<file path="src/rtl/clock_divider_prog.sv">
// Runtime-programmable integer clock divider with tick strobe.
// Optional fractional division when CLKDIV_FRAC_EN is defined.
module clock_divider_prog #(
    parameter int CNT_W       = 16,
    parameter int DEFAULT_DIV = 4,
    parameter int FRAC_W      = 8
) (
    input  logic             clk_in,
    input  logic             rst,
    input  logic             en,
    input  logic [CNT_W-1:0] div_val,
    input  logic             div_load,
`ifdef CLKDIV_FRAC_EN
    input  logic [FRAC_W-1:0] div_frac,
`endif
    output logic             clk_out,
    output logic             tick,
    output logic             busy,
    output logic             div_pending,
    output logic [CNT_W-1:0] div_active
);

    typedef enum logic [1:0] {IDLE, HIGH, LOW} state_t;

    state_t           state_q, state_d;
    logic [CNT_W-1:0] cnt_q, cnt_d;
    logic [CNT_W-1:0] pend_q;
    logic             pend_v_q;
    logic [CNT_W-1:0] act_q;
    logic             clk_q, tick_q;
    logic             boundary;
    logic [CNT_W-1:0] n_new, half_new, low_len, load_n;
    logic             xtra, xtra_d;

`ifdef CLKDIV_FRAC_EN
    logic [FRAC_W-1:0] fpend_q, fact_q, acc_q, f_new, acc_d;
    logic              xtra_q;
    logic [FRAC_W:0]   acc_sum;

    assign f_new   = pend_v_q ? fpend_q : fact_q;
    assign acc_sum = {1'b0, acc_q} + {1'b0, f_new};
    assign acc_d   = acc_sum[FRAC_W-1:0];
    assign xtra_d  = acc_sum[FRAC_W];
    assign xtra    = xtra_q;
`else
    assign xtra_d  = 1'b0;
    assign xtra    = 1'b0;
`endif

    assign n_new    = pend_v_q ? pend_q : act_q;
    assign half_new = n_new >> 1;
    assign low_len  = act_q - (act_q >> 1) + CNT_W'(xtra);
    assign load_n   = (div_val < CNT_W'(2)) ? CNT_W'(2) : div_val;

    // Next-state, phase counter and boundary detection
    always_comb begin
        state_d  = state_q;
        cnt_d    = cnt_q;
        boundary = 1'b0;
        unique case (state_q)
            IDLE: begin
                if (en) begin
                    state_d  = HIGH;
                    cnt_d    = half_new - CNT_W'(1);
                    boundary = 1'b1;
                end
            end
            HIGH: begin
                if (cnt_q == '0) begin
                    state_d = LOW;
                    cnt_d   = low_len - CNT_W'(1);
                end else begin
                    cnt_d = cnt_q - CNT_W'(1);
                end
            end
            LOW: begin
                if (cnt_q == '0) begin
                    if (en) begin
                        state_d  = HIGH;
                        cnt_d    = half_new - CNT_W'(1);
                        boundary = 1'b1;
                    end else begin
                        state_d = IDLE;
                        cnt_d   = '0;
                    end
                end else begin
                    cnt_d = cnt_q - CNT_W'(1);
                end
            end
            default: begin
                state_d = IDLE;
                cnt_d   = '0;
            end
        endcase
    end

    // State register and registered outputs
    always_ff @(posedge clk_in or posedge rst) begin
        if (rst) begin
            state_q <= IDLE;
            cnt_q   <= '0;
            clk_q   <= 1'b0;
            tick_q  <= 1'b0;
        end else begin
            state_q <= state_d;
            cnt_q   <= cnt_d;
            clk_q   <= (state_d == HIGH);
            tick_q  <= boundary;
        end
    end

    // Divisor capture; pending value is applied at the next boundary
    always_ff @(posedge clk_in or posedge rst) begin
        if (rst) begin
            pend_q   <= '0;
            pend_v_q <= 1'b0;
            act_q    <= CNT_W'(DEFAULT_DIV);
        end else begin
            if (boundary && pend_v_q)
                act_q <= pend_q;
            if (div_load) begin
                pend_q   <= load_n;
                pend_v_q <= 1'b1;
            end else if (boundary) begin
                pend_v_q <= 1'b0;
            end
        end
    end

`ifdef CLKDIV_FRAC_EN
    // Fractional accumulator; a carry stretches that period's LOW by one
    always_ff @(posedge clk_in or posedge rst) begin
        if (rst) begin
            fpend_q <= '0;
            fact_q  <= '0;
            acc_q   <= '0;
            xtra_q  <= 1'b0;
        end else begin
            if (div_load)
                fpend_q <= div_frac;
            if (boundary) begin
                fact_q <= f_new;
                acc_q  <= acc_d;
                xtra_q <= xtra_d;
            end
        end
    end
`else
    logic unused_frac;
    assign unused_frac = xtra_d;
`endif

    assign clk_out     = clk_q;
    assign tick        = tick_q;
    assign busy        = (state_q != IDLE);
    assign div_pending = pend_v_q;
    assign div_active  = act_q;

endmodule

</file>
<file path="config.mk">
export PLATFORM = ihp-sg13g2
export DESIGN_NAME = clock_divider_prog
export DESIGN_NICKNAME = d
export VERILOG_FILES = /design/src/rtl/clock_divider_prog.sv
export SDC_FILE = /design/constraint.sdc
export NUM_CORES = 1
export LEC_CHECK = 0
export BUFFER_PORTS_ARGS = -buffer_cell sg13g2_buf_4
export CAP_MARGIN = 20
export CORE_MARGIN = 20
export CORE_UTILIZATION = 40
export CTS_CLUSTER_DIAMETER = 30
export DETAILED_ROUTE_END_ITERATION = 10
export SYNTH_ARGS = -nofsm -noshare
export SYNTH_HDL_FRONTEND = slang
export SYNTH_SLANG_ARGS = --single-unit
</file>
<file path="constraint.sdc">
create_clock -name clk_in -period 1.8 [get_ports clk_in]
set_input_delay 0.36 -clock clk_in [delete_from_list [all_inputs] [get_ports clk_in]]
set_output_delay 0.36 -clock clk_in [all_outputs]
set_load 0.02 [all_outputs]
</file>
## Word level (Yosys, flattened, before mapping)

Index checks and enable logic that the tools add are counted.
Widths: inputs -> output; s select.

| word-level totals | value |
|---|---|
| word-level logic and storage cells | 38 |
| flip-flop bits (word level) | 53 |
| bits of input ports | 20 |
| output and inout bits | 20 |

| operators by class | value |
|---|---|
| add/subtract/negate cells | 4 |
| eq/ne operators | 4 |
| mux-type cells | 17 |
| $lt $le $gt $ge | 1 |
| reductions and logical operators | 5 |

Operator list:

| operator | count |
|---|---|
| $mux 16 | 6 |
| $pmux 16 s3 | 1 |
| $sub 16x1->16 const B | 2 |
| $logic_not 16->1 | 1 |
| $lt 16x2->1 const B | 1 |
| $sub 15x1->16 const B | 1 |
| $sub 16x15->16 | 1 |
| $mux 2 | 3 |
| $pmux 2 s3 | 1 |
| $mux 1 | 5 |
| $eq 2x1->1 const B | 2 |
| $reduce_bool 2->1 | 2 |
| $eq 2x2->1 const B | 1 |
| $logic_not 2->1 | 1 |
| $ne 2x2->1 const B | 1 |
| $pmux 1 s2 | 1 |
| $logic_and 1x1->1 | 1 |

## Longest topological paths before layout

| logic depth | value |
|---|---|
| word-level depth | 5 |
| gate-level depth with buffers | 12 |
| mapped depth without buffers | 9 |

## Worst setup path before layout

Ideal clock, no wire load.

| timing path | value |
|---|---|
| kind | flip-flop to flip-flop |
| start | register cnt_q[0] |
| end | register act_q[5], in the netlist div_active[5] |
| path buffers | 3 |
| clock period less this slack | 1.522 ns |
| path slack | 0.278 ns |
| stages on the path, launching flop included | 12 |
| library setup time | 0.120 ns |
| data arrival time | 1.402 ns |
| data required time | 1.680 ns |
| path through | dfrbpq_1 > nor4_2 > and2_1 > nand3_1 > o21ai_1 > buf_2 > nand2_2 > inv_4 > nand2_2 > buf_8 > buf_16 > mux2_1 |

| between the ends | value |
|---|---|
| longest elaborated chain between the ends | 4 |

RTL lines:

| element | line | source |
|---|---|---|
| start: declaration | 26 | `logic [CNT_W-1:0] cnt_q, cnt_d;` |
| start signal: assignment | 106 | `cnt_q <= cnt_d;` |
| $logic_not 16->1 | 77 | `if (cnt_q == '0) begin` |
| $mux 1 | 77 |  |
| $pmux 1 s2 | 60 | `unique case (state_q)` |
| via boundary | 31 | `logic boundary;` |
| $logic_and 1x1->1 | 119 | `if (boundary && pend_v_q)` |
| end signal: assignment | 117 | `act_q <= CNT_W'(DEFAULT_DIV);` |
| end signal: assignment | 120 | `act_q <= pend_q;` |
| end: declaration | 29 | `logic [CNT_W-1:0] act_q;` |

The timed path passes the listed nets, and every way through them passes these cells.
A chain may end at the register's enable or synchronous reset.

## Worst setup path in the final report

| timing path | value |
|---|---|
| start | register cnt_q[9] |
| end | register cnt_q[2] |

| between the ends | value |
|---|---|
| longest elaborated chain between the ends | 3 |
| elaborated cells on any way between the ends | 4 |
| those cells by class | mux: 3; reduce/logical: 1 |

RTL lines:

| element | line |
|---|---|
| $logic_not 16->1 (*) | 69, 77 |
| $mux 16, on equally long branches | 77, 69 |
| $pmux 16 s3 (*) | 60 |

Every way passes the cells marked *; elsewhere a longest branch is shown, timed or not.

==> flow_summary.ini <==
[yosys]
ys_seq_area_frac = 0.4366
synthTopCellsByArea = dfrbpq_1 44%, mux2_1 13%, o21ai_1 6.5%, xnor2_1 4.7%, nand2_1 3.1%
ys.flop_type = dfrbpq_1
synthesis.nets = 372
syn_area_sq_um = 5835
synth_cells = 352
yosysMostFrequentCell = dfrbpq_1
synth.ff_latch_count = 52
yosysUniqueCellTypes = 31
avgSynthCellArea_sq_um = 16.58
yosys_warnings = 1
synth_top_cell_by_area = dfrbpq_1
synth.top_cell.area_share = 0.4366
ys_top_cells_by_count = 52 x dfrbpq_1, 42 x mux2_1, 42 x o21ai_1

[finish]
instances_no_fill = 420
area_growth_pct = 13.43
num_antenna_cells = 0
final_core_util = 0.4688
drive_gt1_frac = 0.1357
fin_area_sq_um = 6619
final_nets = 438

[detailed_routing]
routedWlPerCell_um = 26.95
drt_iter0_markers = 160
drt_pre_antenna_iters = 4
drtAntennaViolNets = 0
num_vias = 2782
viasPerCell = 6.624
drcViolationCount = 0
routed_wl_um = 11320

[placed_design]
routabilityCongestion = 0.5200
port_buffers = 39
placed_cell_area_sq_um = 6467
dp_hpwl_um = 9070
post-place-cells = 407

[timing]
setup_viol = 0
period_needed_ns = 1.667
fin_skew_ns = 0.009332
fmax_ghz = 0.5998
hold_viol = 0
worstMarginPinSlew_ns = 0.3337
setup_tns_ns = 0
fin_crit_sh = 0.9262
rsz0062_at_grt = false
slew_headroom = 0.8669
drv_fanout = 0
slew_violations = 0

[clock_network]
clock_latency_ns = 0.24
ctsHoldBuffers = 0
cts-buffers-inserted = 9
h-tree-depth = 3
path_clk_slew_ns = 0.05
root_buffer = buf_4
cts_tree = built
cts_resized = 0
clock_path_buffers = 2
post-cts-setup-buffer-count = 0
cts_sinks = 52

[worst_hold_path]
min_path_type = reg2reg

[floorplanning]
fp.dieArea_sq_um = 25850
ioPinCount = 40
row_count = 31
die_y_um = 160.8
core_sq_um = 14120
initial_core_util = 0.4133
die_x_um = 160.8
taps = 0

[pwr]
power.leakage_nw = 501.8
worst_ir_drop_vdd_mv = 2.632
power_mw = 2.208
power.density_nw_per_um2 = 333.5

[global_route]
grt_pass1_wl_um = 18190
grt_use_total = 0.06153
grt_pass1_vias = 2866
grt_max_degree = 9
grt.overflow.total = 0
antenna_found_initial = 0

[critical_path]
start_kind = flip-flop
end_kind = flip-flop
cp_data_required_time_ns = 1.91
crit_path_max_incr_delay_ns = 0.26
crit_type = reg2reg
cp.arrival_ns = 1.78
crit_chain = or4_1 > nor3_2 > nand3_1 > buf_1 > buf_1 > buf_1 > o21ai_1 > a22oi_1 > a22oi_1
crit_slowest_cell = or4_1
crit_top_cell = buf_1
cp_max_fo = 8

[job]
cap_violations = 0

[outcome]
status = finished, final reports clean
==> metrics by stage <==
step | setup WS (ns) | hold slack, ns
2_1_floorplan | 0.2783 | 0.2729
3_3_place_gp | 0.2509 | 0.2915
3_5_place_dp | 0.1776 | 0.2892
4_1_cts | 0.1438 | 0.2842
5_1_grt | 0.03017 | 0.2774
6_report | 0.1328 | 0.2971
==> worst paths after layout <==
| kind | startpoint | endpoint | slack, ns | cells past startpoint |
|---|---|---|---|---|
| min reg2reg | pend_q[0] | pend_q[0] | 0.30 | 2 |
| max | cnt_q[9] | cnt_q[2] | 0.13 | 9 |
| max reg2reg | cnt_q[9] | cnt_q[2] | 0.13 | 9 |
| min in group asynchronous | rst | cnt_q[15] | 0.50 | 2 |
| min | pend_q[0] | pend_q[0] | 0.30 | 2 |
| max in group asynchronous | rst | div_active[6] | 0.76 | 5 |
==> worst max-delay path: cells and delay by family, from the launching register on <==
| kind | cells | cell delay [ns] |
|---|---|---|
| AOI/OAI and AO/OA | 3 | 0.34 |
| buffers and inverters | 3 | 0.45 |
| DFF | 1 | 0.23 |
| and+or+nand+nor | 3 | 0.53 |
==> layout by cell type, fill, tap and decap left out, types with 5 or more instances in the layout <==
| cell | Yosys | routed |
|---|---|---|
| a21oi_1 | 11 | 11 |
| a221oi_1 | 5 | 5 |
| a22oi_1 | 16 | 16 |
| buf_1 | 13 | 29 |
| buf_4 | 1 | 49 |
| dfrbpq_1 | 52 | 52 |
| inv_1 | 13 | 17 |
| mux2_1 | 42 | 42 |
| nand2_1 | 25 | 25 |
| nand2b_1 | 11 | 11 |
| nand3_1 | 7 | 7 |
| nor2_1 | 22 | 22 |
| nor2b_1 | 8 | 8 |
| nor3_1 | 18 | 18 |
| nor4_1 | 11 | 11 |
| o21ai_1 | 42 | 42 |
| or2_1 | 6 | 6 |
| xnor2_1 | 19 | 19 |
| xor2_1 | 7 | 7 |
==> area by class of cell <==
cell class,count,area [sq um]
clock inverter,4,21.77
timing repair buffer,72,818.3
fill,851,7499
inverter,14,81.65
sequential,52,2547
clock buffer,9,130.6
multi-input combinational,269,3019
==> flip-flops by register name, indices dropped and copies added (netlist names) <==
signal	count
cnt_q	16
div_active	16
div_pending	1
pend_q	16
state_q	2
tick	1
==> logic make-up (layout without fill, tap and decap cells) <==
group           after synthesis  after routing  synth area share
flops                        52             52            0.4366
xor+xnor                     26             26           0.06468
compound gates               76             76            0.1290
simple gates                125            125            0.1931
mux                          42             42            0.1306
buf+inv                      31             99           0.04602
==> power breakdown <==
part	internal [mW]	switching (mW)
combinational	0.0804	0.0697
sequential	1.57	0.0300
clock	0.191	0.262
==> layer usage <==
metal,up-vias,wire (um),track usage
Metal1,1433,-,-
Metal2,1278,5883,0.1570
Metal3,71,5020,0.09579
Metal4,0,413,0.0007032
Metal5,-,0,0
Power figures use the tool's default switching activity.
